--- config.mk ---
export PLATFORM = asap7
export DESIGN_NAME = vlc_bit_packer_flat
export DESIGN_NICKNAME = d
export VERILOG_FILES = /design/src/rtl/vlc_bit_packer_if.sv /design/src/rtl/vlc_bit_packer.sv /design/src/flat_wrapper.sv
export SDC_FILE = /design/constraint.sdc
export NUM_CORES = 1
export LEC_CHECK = 0
export ABC_AREA = 1
export BUFFER_PORTS_ARGS = -buffer_cell BUFx4_ASAP7_75t_R
export CAP_MARGIN = 30
export CORE_MARGIN = 1.5
export CORE_UTILIZATION = 50
export CORNER = TC
export CTS_CLUSTER_DIAMETER = 10
export DETAILED_ROUTE_END_ITERATION = 8
export PLACE_DENSITY = 0.7
export SKIP_LAST_GASP = 1
export SLEW_MARGIN = 30
export SYNTH_ARGS = -nofsm -noshare
export SYNTH_HDL_FRONTEND = slang
export SYNTH_SLANG_ARGS = --single-unit
--- constraint.sdc ---
# times in ps, capacitances in fF
create_clock -name clk -period 1380 [get_ports clk]
set_input_delay 276 -clock clk [delete_from_list [all_inputs] [get_ports clk]]
set_output_delay 276 -clock clk [all_outputs]
set_load 1 [all_outputs]
--- src/rtl/vlc_bit_packer_if.sv ---
// Codeword input / packed-word output bundle for vlc_bit_packer.
// master = upstream codeword source, slave = the packer.
interface vlc_bit_packer_if;
    logic        in_valid;
    logic [31:0] in_code;
    logic [5:0]  in_len;
    logic        flush;
    logic        out_valid;
    logic [31:0] out_word;
    logic        flush_done;
    logic [31:0] total_bits;
    logic        len_err;

    modport master (
        output in_valid, in_code, in_len, flush,
        input  out_valid, out_word, flush_done, total_bits, len_err
    );

    modport slave (
        input  in_valid, in_code, in_len, flush,
        output out_valid, out_word, flush_done, total_bits, len_err
    );
endinterface

--- src/rtl/vlc_bit_packer.sv ---
// Packs right-aligned variable-length codewords into an MSB-first stream of
// 32-bit words, with an end-of-slice flush that zero-pads the final word.
module vlc_bit_packer (
    input  logic              clk,
    input  logic              reset,
    vlc_bit_packer_if.slave   bus
);
    typedef enum logic {RUN, FLUSH_TAIL} state_t;

    state_t      r_state, w_state_nxt;
    logic [63:0] r_acc, w_acc_nxt;
    logic [5:0]  r_fill, w_fill_nxt;
    logic        r_out_valid, w_out_valid_nxt;
    logic [31:0] r_out_word, w_out_word_nxt;
    logic        r_flush_done, w_flush_done_nxt;
    logic [31:0] r_total, w_total_nxt;
    logic        r_len_err, w_len_err_nxt;

    logic        w_run, w_len_bad, w_accept, w_full;
    logic [63:0] w_mask, w_code, w_acc_app;
    logic [6:0]  w_sum, w_shamt;

    assign w_run     = (r_state == RUN);
    assign w_len_bad = w_run && bus.in_valid && (bus.in_len > 6'd32);
    assign w_accept  = w_run && bus.in_valid && !w_len_bad;
    assign w_mask    = (64'd1 << bus.in_len) - 64'd1;
    assign w_code    = {32'd0, bus.in_code} & w_mask;
    assign w_sum     = {1'b0, r_fill} + (w_accept ? {1'b0, bus.in_len} : 7'd0);
    // New bits land directly below the occupied MSB-aligned region.
    assign w_shamt   = 7'd64 - w_sum;
    assign w_acc_app = w_accept ? (r_acc | (w_code << w_shamt)) : r_acc;
    assign w_full    = (w_sum >= 7'd32);

    always_comb begin
        w_state_nxt      = r_state;
        w_acc_nxt        = r_acc;
        w_fill_nxt       = r_fill;
        w_out_valid_nxt  = 1'b0;
        w_out_word_nxt   = r_out_word;
        w_flush_done_nxt = 1'b0;
        w_total_nxt      = r_flush_done ? 32'd0 : r_total;
        w_len_err_nxt    = r_len_err | w_len_bad;

        case (r_state)
            RUN: begin
                if (w_accept)
                    w_total_nxt = w_total_nxt + {26'd0, bus.in_len};
                w_acc_nxt  = w_acc_app;
                w_fill_nxt = w_sum[5:0];
                if (w_full) begin
                    w_out_valid_nxt = 1'b1;
                    w_out_word_nxt  = w_acc_app[63:32];
                    w_acc_nxt       = {w_acc_app[31:0], 32'd0};
                    w_fill_nxt      = {1'b0, w_sum[4:0]};
                end
                if (bus.flush) begin
                    if (w_full) begin
                        w_state_nxt = FLUSH_TAIL;
                    end else begin
                        w_flush_done_nxt = 1'b1;
                        if (w_sum != 7'd0) begin
                            w_out_valid_nxt = 1'b1;
                            w_out_word_nxt  = w_acc_app[63:32];
                        end
                        w_acc_nxt  = 64'd0;
                        w_fill_nxt = 6'd0;
                    end
                end
            end
            FLUSH_TAIL: begin
                w_flush_done_nxt = 1'b1;
                if (r_fill != 6'd0) begin
                    w_out_valid_nxt = 1'b1;
                    w_out_word_nxt  = r_acc[63:32];
                end
                w_acc_nxt   = 64'd0;
                w_fill_nxt  = 6'd0;
                w_state_nxt = RUN;
            end
            default: w_state_nxt = RUN;
        endcase
    end

    always_ff @(posedge clk or posedge reset) begin
        if (reset) begin
            r_state      <= RUN;
            r_acc        <= 64'd0;
            r_fill       <= 6'd0;
            r_out_valid  <= 1'b0;
            r_out_word   <= 32'd0;
            r_flush_done <= 1'b0;
            r_total      <= 32'd0;
            r_len_err    <= 1'b0;
        end else begin
            r_state      <= w_state_nxt;
            r_acc        <= w_acc_nxt;
            r_fill       <= w_fill_nxt;
            r_out_valid  <= w_out_valid_nxt;
            r_out_word   <= w_out_word_nxt;
            r_flush_done <= w_flush_done_nxt;
            r_total      <= w_total_nxt;
            r_len_err    <= w_len_err_nxt;
        end
    end

    assign bus.out_valid  = r_out_valid;
    assign bus.out_word   = r_out_word;
    assign bus.flush_done = r_flush_done;
    assign bus.total_bits = r_total;
    assign bus.len_err    = r_len_err;
endmodule

--- src/flat_wrapper.sv ---
// flat-port wrapper written by rule: the top's interface ports become plain ports
module vlc_bit_packer_flat 
  (clk, reset, bus_in_valid, bus_in_code, bus_in_len, bus_flush, bus_out_valid, bus_out_word, bus_flush_done, bus_total_bits, bus_len_err);
  vlc_bit_packer_if bus_i ();
  input  logic clk;
  input  logic reset;
  input wire logic [$bits(bus_i.in_valid)-1:0] bus_in_valid;
  input wire logic [$bits(bus_i.in_code)-1:0] bus_in_code;
  input wire logic [$bits(bus_i.in_len)-1:0] bus_in_len;
  input wire logic [$bits(bus_i.flush)-1:0] bus_flush;
  output wire logic [$bits(bus_i.out_valid)-1:0] bus_out_valid;
  output wire logic [$bits(bus_i.out_word)-1:0] bus_out_word;
  output wire logic [$bits(bus_i.flush_done)-1:0] bus_flush_done;
  output wire logic [$bits(bus_i.total_bits)-1:0] bus_total_bits;
  output wire logic [$bits(bus_i.len_err)-1:0] bus_len_err;
  assign bus_i.in_valid = bus_in_valid;
  assign bus_i.in_code = bus_in_code;
  assign bus_i.in_len = bus_in_len;
  assign bus_i.flush = bus_flush;
  assign bus_out_valid = bus_i.out_valid;
  assign bus_out_word = bus_i.out_word;
  assign bus_flush_done = bus_i.flush_done;
  assign bus_total_bits = bus_i.total_bits;
  assign bus_len_err = bus_i.len_err;
  vlc_bit_packer u_core (.clk(clk), .reset(reset), .bus(bus_i));
endmodule
==> results list, run 1 <==
- Signed area change from the synthesized netlist to the final layout: 13.7%
* Result of the run: finished clean
* Synth Flop Type: DFFASRHQNx1_ASAP7_75t_R
- The floorplan step set the die height to 21.8 µm.
- Biggest area contributors in the synthesized netlist: DFFASRHQNx1_ASAP7_75t_R 29%, OAI21x1_ASAP7_75t_R 15%, NAND2x1_ASAP7_75t_R 12%, NOR2x1_ASAP7_75t_R 9.2%, AOI21x1_ASAP7_75t_R 6.6%
* Count of port buffers added during placement: 108
- Insertion delay of the later-clocked pin in the worst-skew pair: 90 ps
- Instance count after placement with tap cells included: 1746
- Synth cell types: 36
- Initial DRC count: 204
- 109 I/O pins were placed.
- After detailed routing, the number of remaining DRC violations is 0.
- Once layout is complete, the cells apart from fillers number 1784.
- Critical path required time: 1441 ps
* Commonest cells after routing, fill and taps aside: 235 x NAND2x1_ASAP7_75t_R, 227 x OAI21x1_ASAP7_75t_R, 186 x NOR2x1_ASAP7_75t_R
* Number of nets in the layout: 1680
- The first global-routing pass estimated 6210 µm of wire.
- Final hold violation count: 0
* Final slew viol count: 0
* Number of buffers created by CTS: 17
- Element type at the critical path end: flip-flop
* Setup repair after global routing missed its margin: false
- Max-cap violations: 0
- Share of post-route cells with drive strength above 1: 20.7%
- For this run, the slowest stage of the critical path takes 108 ps.
- After clock tree synthesis, the clock-pin slew on the worst setup and hold paths is 16 ps.
- Number of antenna repair diodes: 0
* Effective utilization at floorplan: 50.7%
- Cell type group with the largest total delay on the critical path: simple AND/OR/NAND/NOR gates
- Clock period minus final worst setup slack: 916 ps
- Dividing the detail-routed wire length by the instance count gives 2.22 µm.
- The initialized floorplan defines 69 standard-cell rows.
- RePlAce Congestion: 0.617
- The synthesized design devotes to its leading area cell type 29.2% of total area.
* Gate count after technology mapping: 1425
- The number of global-route vias before repair was 11500.
- CTS placed an instance of BUFx4_ASAP7_75t_R at the clock tree root.
* Total power density per cell area: 2640 nW/µm²
* Final worst setup slack: 464 ps
- Between clock sinks in the finished design, the worst skew comes to 8.68 ps.
- Final wirelength: 3960 µm
- After clock tree synthesis, the repair step resized 0 gates.
- The detail route stage leaves a number of antenna-violating nets equal to 0.
- Critical-path maximum fanout: 33
- Buffers inserted to repair hold after CTS numbered 0.
- Startpoint Class: input port
* Worst slew pin tran: 212 ps
* Simple-gate area share of the yosys netlist: 29.4%
- Via Count: 12800
- Max Clk Rate: 1090 MHz
- In the synthesized netlist the async set-or-reset flop fraction comes to 100%.
- Hold is met by 55.1 ps.
- Finish-stage setup viols: 0
- The critical path contains buffers and inverters numbering 3 combined.
* Main combinational cell family by area after synthesis: compound AO/OA/AOI/OAI gates
- CTS saw 137 sinks.
- Largest area contributor in the synthesized netlist: DFFASRHQNx1_ASAP7_75t_R
- For this run, the register share of the synthesized area comes to 29.2%.
- Buffers inserted during post-CTS setup optimization: 0
- The critical path goes through BUFx4 -> NOR2x1 -> NAND3x1 -> AOI21x1 -> NAND3x2 -> INVx1 -> FAx1 -> AND2x2 -> NAND2x2 -> NOR2x2 -> XOR2x2 -> BUFx3 -> OAI21x1 -> AOI21x1 -> OAI21x1 -> NAND2x1.
* Setup Slack @ Placement: 380 ps
* Average cell area after synthesis: 0.125 µm²
- Core region area: 350 µm²
- Total global routing overflow: 0
- The worst pin sits at a relative slew slack of 33.6%.
- Post-synthesis adder-cell area fraction: 0.574%
- Pre-antenna DRT Iters: 3
- The die covers 477 µm².
* Yosys reg bits: 137
- Sum Neg Setup Slack: 0 ps
- For this run, the number of Yosys warnings is 1.
* CP Data Arrival Time: 977 ps
- The path class of the tightest hold or removal check is flip-flop to flip-flop.
- Worst-case clock buffer depth: 2
- The worst setup path is of the input port to flip-flop kind.
- Xor/xnor share of the synthesized area: 3.61%
* Largest net degree at the start of global routing: 72
- Slowest stage cell on the critical path: FAx1_ASAP7_75t_R
- Die boundary width: 21.8 µm
* Reported leakage power: 153 nW
- The H-tree generated during clock tree synthesis spans 4 levels.
* Total GRT Usage: 10.1%
* Complex-gate fraction of the synthesized area: 29.6%
- Final clock period utilization by the worst path: 66.4%
* Post-detailed-placement half-perimeter wirelength: 3110 µm
* Worst IR Drop VDD: 1.28 mV
* Clock tree from TritonCTS: built
- DR vias/cell: 7.15
- Area of the mapped netlist: 178 µm²
- Most common cell after layout, fill and taps aside: NAND2x1_ASAP7_75t_R
==> metal layers <==
layer  routed length (µm)  GRT usage [%]  up-vias
M5                     74           1.91        2
M2                   1570           24.1     7172
M3                   1980           20.2      604
M1                      -              -     4917
M6                      1              0        0
M4                    338           2.91       63
M7                      0              0        -
==> kinds of logic after synthesis <==
family / after synthesis
DFF: 137
AOI/OAI and AO/OA: 437
adders and majority gates: 5
other: 1
xor gates and xnor gates: 40
buffers and inverters: 243
and+or+nand+nor: 562
==> metrics by stage <==
step / total power (W) / utilization (%) / cell area [µm²]
6_report: 0.000533 / 57.7 / 202
2_1_floorplan: 0.000359 / - / 184
5_1_grt: 0.000554 / 57.7 / 202
3_5_place_dp: 0.000411 / 55.7 / 195
3_3_place_gp: 0.000406 / 55.2 / 193
4_1_cts: 0.000532 / 57.3 / 200
==> final timing paths <==
check	start	endpoint	depth (start not counted)	slack [ps]
min reg2reg	u_core.r_acc[0]$_DFF_PP0_	u_core.r_acc[32]$_DFF_PP0_	1	55
max reg2reg	u_core.r_state$_DFF_PP0_	u_core.r_acc[61]$_DFF_PP0_	14	620
max	bus_in_len[3]	u_core.r_acc[61]$_DFF_PP0_	16	464
min	u_core.r_acc[0]$_DFF_PP0_	u_core.r_acc[32]$_DFF_PP0_	1	55
min in group asynchronous	reset	u_core.bus.out_word[23]$_DFFE_PP0P_	2	224
max in group asynchronous	reset	u_core.r_acc[47]$_DFF_PP0_	5	979
==> cell usage after synthesis (3+ instances only) <==
cell type                instances
OAI21x1_ASAP7_75t_R            227
NAND2x2_ASAP7_75t_R              6
BUFx3_ASAP7_75t_R               10
AND3x1_ASAP7_75t_R              30
AND2x2_ASAP7_75t_R              36
OA221x2_ASAP7_75t_R             24
BUFx2_ASAP7_75t_R               66
AND4x1_ASAP7_75t_R               3
AND5x1_ASAP7_75t_R               4
XNOR2x2_ASAP7_75t_R              9
AO21x1_ASAP7_75t_R              24
NAND3x1_ASAP7_75t_R             27
OR3x1_ASAP7_75t_R               16
NOR2x1_ASAP7_75t_R             186
OR5x1_ASAP7_75t_R                3
XOR2x2_ASAP7_75t_R              31
INVx1_ASAP7_75t_R              159
OR4x1_ASAP7_75t_R                4
DFFASRHQNx1_ASAP7_75t_R        137
OA21x2_ASAP7_75t_R              54
NAND2x1_ASAP7_75t_R            235
AOI211x1_ASAP7_75t_R             4
FAx1_ASAP7_75t_R                 5
AOI21x1_ASAP7_75t_R            100
BUFx4f_ASAP7_75t_R               3
OR2x2_ASAP7_75t_R                7
==> where the power goes <==
group | internal, W | switching [W]
logic | 0.000106 | 0.000196
clock network | 0.0000691 | 0.0000517
registers | 0.0000991 | 0.0000108
==> registers in the layout, indices dropped and copies added (netlist names) <==
| register | count |
|---|---|
| u_core.bus.total_bits | 32 |
| u_core.bus.len_err | 1 |
| u_core.bus.out_word | 32 |
| u_core.r_acc | 64 |
| u_core.r_state | 1 |
| u_core.bus.out_valid | 1 |
| u_core.r_fill | 5 |
| u_core.bus.flush_done | 1 |
==> layout make-up <==
class | instances | area [µm²]
inverter | 161 | 7.12
clock buffer | 22 | 4.36
clock inverter | 10 | 1.17
sequential | 137 | 51.9
multi-input combinational | 1044 | 112
tie | 137 | 5.99
fill | 1930 | 148
tap | 138 | 4.02
timing repair buffer | 135 | 15.2
Power figures use the tool's default switching activity.
==> inputs of run 2 (changes only) <==
--- a/config.mk
+++ b/config.mk
@@ -5,7 +5,7 @@
 export SDC_FILE = /design/constraint.sdc
 export NUM_CORES = 1
 export LEC_CHECK = 0
-export ABC_AREA = 1
+export ABC_AREA = 0
 export BUFFER_PORTS_ARGS = -buffer_cell BUFx4_ASAP7_75t_R
 export CAP_MARGIN = 30
 export CORE_MARGIN = 1.5
@@ -13,7 +13,7 @@
 export CORNER = TC
 export CTS_CLUSTER_DIAMETER = 10
 export DETAILED_ROUTE_END_ITERATION = 8
-export PLACE_DENSITY = 0.7
+export PLACE_DENSITY = 0.73
 export SKIP_LAST_GASP = 1
 export SLEW_MARGIN = 30
 export SYNTH_ARGS = -nofsm -noshare
==> constraint.sdc (replaced) <==
# times in ps, capacitances in fF
create_clock -name clk -period 840 [get_ports clk]
set_input_delay 168 -clock clk [delete_from_list [all_inputs] [get_ports clk]]
set_output_delay 168 -clock clk [all_outputs]
set_load 1 [all_outputs]
==> run 2 against run 1 <==
Net effect:
- sequential share of layout area rose by 2.5 points
- worst hold slack improved by 5.3 ps
- total power rose by 50%
- clock skew fell by 1.5 ps
- critical endpoint is now u_core.r_acc[32]$_DFF_PP0_
==> results list, run 2 <==
- The register with the most flip-flops in the layout has 64 of them.
* Hold_sp: u_core.r_acc[8]$_DFF_PP0_
* Clock Sinks: 137
* Worst-case hold path end point: u_core.r_acc[8]$_DFF_PP0_
* Most common cell in the netlist: DFFASRHQNx1_ASAP7_75t_R
* Total Die Area: 444 µm²
- In this run the register-to-register setup slack is 162 ps.
- Total power density per cell area: 4330 nW/µm²
* Max Clk Rate: 1390 MHz
- Gates resized during post-CTS repair numbered 0.
* Pre-antenna DRT Iters: 6
- For this design, the CTS-stage hold fixing added 0 buffers.
* Element type at the critical path end: flip-flop
- The final hold violation count is 0.
- Worst hold margin: 60.3 ps
* Num rows: 66
* Sequential-to-total area share from yosys stat: 31.8%
- Slew HR: 41.3%
* Async S/R FF share, synth: 100%
- Counting distinct cell types in the post-synthesis netlist gives 46.
- After technology mapping, the gate count stands at 1258.
* CP Data Arrival Time: 779 ps
- Synth Flop Type: DFFASRHQNx1_ASAP7_75t_R
* Cells along the critical path: BUFx4 -> OR5x1 -> AOI21x1 -> AND2x2 -> FAx1 -> AND2x2 -> OA31x2 -> OR4x1 -> AND2x4 -> XNOR2x2 -> BUFx6f -> OR3x1 -> AND4x1 -> OA211x2 -> AOI211x1 -> OAI22x1
- Critical path origin: bus_in_len[2]
* Startpoint Class: input port
- Setup repair after global routing left no endpoint under its margin.
* Total global routing overflow: 0
* Total GRT Usage: 11.6%
* Largest net degree at the start of global routing: 82
* Share of post-route cells with drive strength above 1: 33.4%
- In this run the cell area measured after placement is 179 µm².
- Clock tree synthesis selected as its root buffer the cell BUFx4_ASAP7_75t_R.
- Via Count: 13500
* CP dominant cell by count: AND2x2_ASAP7_75t_R
- Buffers inserted during post-CTS setup optimization: 0
* Commonest cells after routing, fill and taps aside: 137 x DFFASRHQNx1_ASAP7_75t_R, 137 x TIEHIx1_ASAP7_75t_R, 116 x INVx1_ASAP7_75t_R
* Syn. warnings: 1
- In the routed design, unresolved DRC markers number 0.
- Number of nets still failing antenna checks after routing: 0
- The worst hold path belongs to the class flip-flop to flip-flop.
- The worst register-to-register path ends at u_core.bus.total_bits[30]$_DFF_PP0_.
* Average cell area after synthesis: 0.130 µm²
* Worst slew pin tran: 188 ps
* Setup clock skew after layout: 7.16 ps
- Ranked by total cell area, the synthesized netlist is headed by DFFASRHQNx1_ASAP7_75t_R 32%, AO21x1_ASAP7_75t_R 6.2%, OA21x2_ASAP7_75t_R 4.8%, OR3x1_ASAP7_75t_R 4.3%, OA211x2_ASAP7_75t_R 4.2%.
- After floorplanning, the core was sized to cover 321 µm².
- DR vias/cell: 8.46
- In this run the critical register-to-register path is launched from u_core.bus.flush_done$_DFF_PP0_.
* Count of port buffers added during placement: 108
- The synthesized netlist occupies a cell area of 163 µm².
- Depth of the most critical reg-to-reg path: 15
- Clock H-tree levels: 4
- The later pin in the worst-skew pair is clocked with a latency of 87 ps.
* Reported leakage power: 143 nW
- Detailed placement ended at an HPWL of 3250 µm.
- Across the run, the number of max-cap violations was 0.
- Of the available clock period, the critical path in the final layout requires 85.9%.
- The initial utilization of the core area, before any placement, comes to 50.8%.
* Finish-stage setup viols: 0
- TritonCTS built the clock tree.
* Slowest stage cell on the critical path: XNOR2x2_ASAP7_75t_R
* Register bank with the most flops: u_core.r_acc
* Routed len/inst: 2.71 µm
- Result of the run: finished clean
- Power consumption: 0.000797 W
- From synthesis to final layout, the design area changed by 12.7%.
- Counting the buffers created by CTS gives 17.
- Critical-path maximum fanout: 28
- Across the VDD grid, the largest voltage drop is 1.88 mV.
- RePlAce Congestion: 0.616
* Die boundary width: 21.1 µm
- The first global-routing pass estimated 6490 µm of wire.
- The number of global-route vias before repair was 11500.
- Ranked by instance count, the synthesized netlist is headed by 137 x DFFASRHQNx1_ASAP7_75t_R, 117 x INVx1_ASAP7_75t_R, 115 x AO21x1_ASAP7_75t_R, 84 x BUFx2_ASAP7_75t_R, 80 x OR3x1_ASAP7_75t_R.
- Die span in y: 21.1 µm
- The smallest clock period supported by the final layout is computed as 722 ps.
* Post-route cell area: 184 µm²
- On the worst path, the slowest cell contributes a delay of 73 ps.
- The synthesized design contains 137 register bits.
- Number of nets in the layout: 1497
- Kind of critical path: input port to flip-flop
- The count of final max-slew check failures was 0.
- Summed over all failing endpoints, the final setup total negative slack is 0 ps.
- Clk slew on worst S/H paths: 16 ps
- 109 I/O pins were placed.
- For the worst setup path, the data required time is 898 ps.
- Largest area contributor in the synthesized netlist: DFFASRHQNx1_ASAP7_75t_R
* WHS Path Cells: 1
- Initial DRC count: 480
- In this run the biggest area consumer among cell types represents 31.8% of the synthesized area.
* Final wirelength: 4320 µm
- Worst-case clock buffer depth: 2
- Number of antenna repair diodes: 0
==> run 2: cell type report <==
cell class / count / area, µm²
clock inverter: 13 / 1.15
clock buffer: 19 / 3.75
timing repair buffer: 133 / 13.4
inverter: 120 / 5.39
tie: 137 / 5.99
sequential: 137 / 51.9
fill: 1715 / 137
tap: 132 / 3.85
multi-input combinational: 904 / 98.4
==> run 2: worst max path at each step <==
stage,to,slack (ps),depth (start not counted)
floorplan,u_core.bus.out_word[18]$_DFFE_PP0P_,93,18
global placement,u_core.bus.out_word[0]$_DFFE_PP0P_,53,16
detailed placement,u_core.bus.out_word[0]$_DFFE_PP0P_,49,16
CTS,u_core.r_acc[32]$_DFF_PP0_,133,16
global route,u_core.bus.out_word[3]$_DFFE_PP0P_,104,17
finish,u_core.r_acc[32]$_DFF_PP0_,118,16
==> run 2: critical path: cells and delay by family <==
| kind | cells | cell delay (ps) |
|---|---|---|
| and+or+nand+nor | 7 | 281 |
| AOI/OAI and AO/OA | 5 | 121 |
| adders and majority gates | 1 | 32 |
| buffers and inverters | 2 | 84 |
| xor gates and xnor gates | 1 | 73 |
==> run 2: logic make-up (layout without fill, tap and decap cells) <==
family,count (synthesis),after routing,synth area share (%)
AO/OA/AOI/OAI,446,446,32.4
AND/OR/NAND/NOR,415,415,23.6
buffers and inverters,216,285,7.82
flip-flops,137,137,31.8
XOR/XNOR,37,37,3.64
adder cells (fa/ha/maj),6,6,0.706
other,1,137,0.0268
==> run 2: through the flow <==
step,utilization [%],setup slack [ps],instances
after floorplan,-,93.5,1394
after global placement,55.7,53.0,1563
after detailed placement,55.7,48.7,1563
after CTS,57.2,133,1595
after global routing,57.2,104,1595
final,57.2,118,1595
==> run 2: report_power, final <==
part           total, W  internal (W)  leakage (nW)  switching (W)
Clock          0.000185     0.0000996          6.93      0.0000851
Sequential     0.000174      0.000158          20.0      0.0000165
Combinational  0.000438      0.000194           116       0.000244
==> run 2: layer usage <==
layer	share of wire, %	up-vias	track usage, %	wire length [µm]
M1	-	4766	-	-
M2	36	7425	28.3	1540
M3	49	1186	23.3	2100
M4	14	111	3.21	598
M5	1.8	0	1.78	79
M6	0	0	0	0
M7	0	-	0	0
==> inputs of run 3 (changes only) <==
--- a/config.mk
+++ b/config.mk
@@ -13,7 +13,7 @@
 export CORNER = TC
 export CTS_CLUSTER_DIAMETER = 10
 export DETAILED_ROUTE_END_ITERATION = 8
-export PLACE_DENSITY = 0.73
+export PLACE_DENSITY = 0.74
 export SKIP_LAST_GASP = 1
 export SLEW_MARGIN = 30
 export SYNTH_ARGS = -nofsm -noshare
==> run 3 against run 2 <==
Net effect:
- clock power is 4% higher
- highest routed layer unchanged
- non-clock buffer count up 3
- fmax grew 0.97%
- total power grew 0.78%
- largest power group unchanged
- first-iteration DRC count shrank 25%
- sequential share of layout area is 0.14 points lower
- global-route usage is 0.12 points lower
==> results list, run 3 (synthesis results as in run 2) <==
- The count of final max-slew check failures is 0.
* Via count of the first global-routing pass: 11600
* Kind of critical path: input port to flip-flop
- Max-cap violations: 0
- No sink is reached through more buffers than the 2 on the longest clock path.
- Signed area change from the synthesized netlist to the final layout: 13.3%
- For the pin with the worst max-slew slack, the measured transition is 234 ps.
- The tightest min-delay check is of the flip-flop to flip-flop type.
* Clock period minus final worst setup slack: 715 ps
- Across all layers, the routed design uses 13400 vias.
* Setup repair after global routing missed its margin: false
- Number of antenna repair diodes: 0
* Total global routing overflow: 0
- Share of post-route cells with drive strength above 1: 33.6%
- Final clock period utilization by the worst path: 85.1%
- Global routing consumed, on the M2 layer, 27.8% of the routing resources.
- Measured along the y axis, the die boundary spans 21.1 µm.
- In this run the remaining antenna-violating nets after routing total 0.
- Sum Neg Setup Slack: 0 ps
- Total power density per cell area: 4340 nW/µm²
- The routed design has 4290 µm of wire.
- During placement, the flow inserted port buffers numbering 108.
- Dividing the detail-routed wire length by the instance count gives 2.69 µm.
* Worst reg2reg path endpoint: u_core.bus.total_bits[30]$_DFF_PP0_
- WHS Path Cells: 1
- Reg-to-Reg Start: u_core.bus.flush_done$_DFF_PP0_
- TritonCTS built the clock tree.
- Finish-stage setup viols: 0
- M2 is the most crowded layer.
- Result of the run: finished clean
- Across the routed clock network, the largest skew measured is 6.84 ps.
- Num rows: 66
- Wire length of the first global-routing pass: 6450 µm
- Clock-pin slew was measured on the worst setup and hold paths at 17 ps.
- Initial DRC count: 358
* Critical-path maximum fanout: 36
- In this run the worst setup path begins at bus_in_len[2].
* Final hold violation count: 0
- The number of setup buffers added after CTS is 0.
* Depth of the most critical reg-to-reg path: 15
- Hold repair after CTS inserted 0 buffers.
- Reported leakage power: 144 nW
- Effective utilization at floorplan: 50.8%
- Critical path required time: 912 ps
* Post-DP Area: 179 µm²
- At the end of routability-driven placement, the weighted congestion stood at 0.632.
- Commonest cells after routing, fill and taps aside: 137 x DFFASRHQNx1_ASAP7_75t_R, 137 x TIEHIx1_ASAP7_75t_R, 116 x INVx1_ASAP7_75t_R
- Number of buffers created by CTS: 17
- For this run, design rule violations remaining after detail routing come to 0.
* Post-route cell area: 185 µm²
- Largest net degree at the start of global routing: 99
* Die boundary width: 21.1 µm
- IR analysis of the VDD net gives a maximum drop of 1.77 mV.
* CP Capture Point: u_core.bus.out_word[26]$_DFFE_PP0P_
- Buffer cell driving the clock tree root: BUFx4_ASAP7_75t_R
* M3 layer usage reported by global route: 22.7%
- Fill cells: 1756
- Number of nets in the layout: 1500
- The setup check on the worst reg-to-reg path leaves a slack of 158 ps.
- Startpoint Class: input port
- The register with the most flip-flops in the layout has 64 of them.
- STA classifies the critical path endpoint as a flip-flop.
- The die covers 444 µm².
- Post-detailed-placement half-perimeter wirelength: 3230 µm
- CP Data Arrival Time: 786 ps
- Ports: 109
- Once routing completed, OpenROAD measured the worst setup slack at 125 ps.
* Total GRT Usage: 11.5%
- The later pin in the worst-skew pair is clocked with a latency of 87 ps.
* M4 Track Usage GR: 3.35%
- Clock Sinks: 137
* Core region area: 321 µm²
- Slew HR: 26.7%
- At the placement stage, the worst setup path has a slack of 52.1 ps.
- Cells resized by post-CTS repair: 0
- Register bank with the most flops: u_core.r_acc
* DR vias/cell: 8.38
- The H-tree generated during clock tree synthesis spans 4 levels.
- Based on the critical path, the design can be clocked at up to 1400 MHz.
* Pre-antenna DRT Iters: 4
run 3: report_power, final:
part | internal (W) | switching, W
registers | 0.000157 | 0.0000154
clock network | 0.000106 | 0.0000867
logic | 0.000195 | 0.000242
run 3: worst min path at each step:
stage	from	to
after floorplan	u_core.r_acc[18]$_DFF_PP0_	u_core.r_acc[18]$_DFF_PP0_
after global placement	u_core.r_acc[18]$_DFF_PP0_	u_core.r_acc[18]$_DFF_PP0_
after detailed placement	u_core.r_acc[0]$_DFF_PP0_	u_core.r_acc[32]$_DFF_PP0_
after CTS	u_core.r_acc[0]$_DFF_PP0_	u_core.r_acc[32]$_DFF_PP0_
after global routing	u_core.r_acc[0]$_DFF_PP0_	u_core.r_acc[32]$_DFF_PP0_
final	u_core.r_acc[0]$_DFF_PP0_	u_core.r_acc[32]$_DFF_PP0_
run 3: stage by stage:
| stage | util [%] | power [W] | hold WS [ps] | instances |
|---|---|---|---|---|
| after floorplan | - | 0.000530 | 57.4 | 1394 |
| after global placement | 55.8 | 0.000606 | 59.4 | 1566 |
| after detailed placement | 55.8 | 0.000609 | 58.9 | 1566 |
| after CTS | 57.5 | 0.000800 | 59.0 | 1598 |
| after global routing | 57.5 | 0.000827 | 61.9 | 1598 |
| final | 57.5 | 0.000803 | 58.6 | 1598 |
run 3: layout make-up:
type	count	area (µm²)	share of cell area (%)
Multi-Input combinational cell	904	98.4	53.2
Sequential cell	137	51.9	28.1
Timing Repair Buffer	136	13.8	7.44
Tie cell	137	5.99	3.24
Inverter	120	5.39	2.92
Clock buffer	22	4.10	2.22
Tap cell	132	3.85	2.08
Clock inverter	10	1.41	0.765
run 3: worst max-delay path, cell delays in order:
cell,delay [ps]
BUFx4_ASAP7_75t_R,39
OR5x1_ASAP7_75t_R,60
AOI21x1_ASAP7_75t_R,18
AND2x2_ASAP7_75t_R,27
FAx1_ASAP7_75t_R,60
BUFx6f_ASAP7_75t_R,36
OA21x2_ASAP7_75t_R,49
AND2x4_ASAP7_75t_R,35
XNOR2x2_ASAP7_75t_R,68
BUFx3_ASAP7_75t_R,48
AND3x1_ASAP7_75t_R,31
OR4x1_ASAP7_75t_R,42
OA211x2_ASAP7_75t_R,37
OA21x2_ASAP7_75t_R,24
OA22x2_ASAP7_75t_R,25
run 3: routing by layer:
| layer | routed length [µm] | vias up |
|---|---|---|
| M7 | 0 | - |
| M2 | 1530 | 7379 |
| M4 | 593 | 128 |
| M1 | - | 4772 |
| M5 | 107 | 0 |
| M6 | 0 | 0 |
| M3 | 2060 | 1115 |
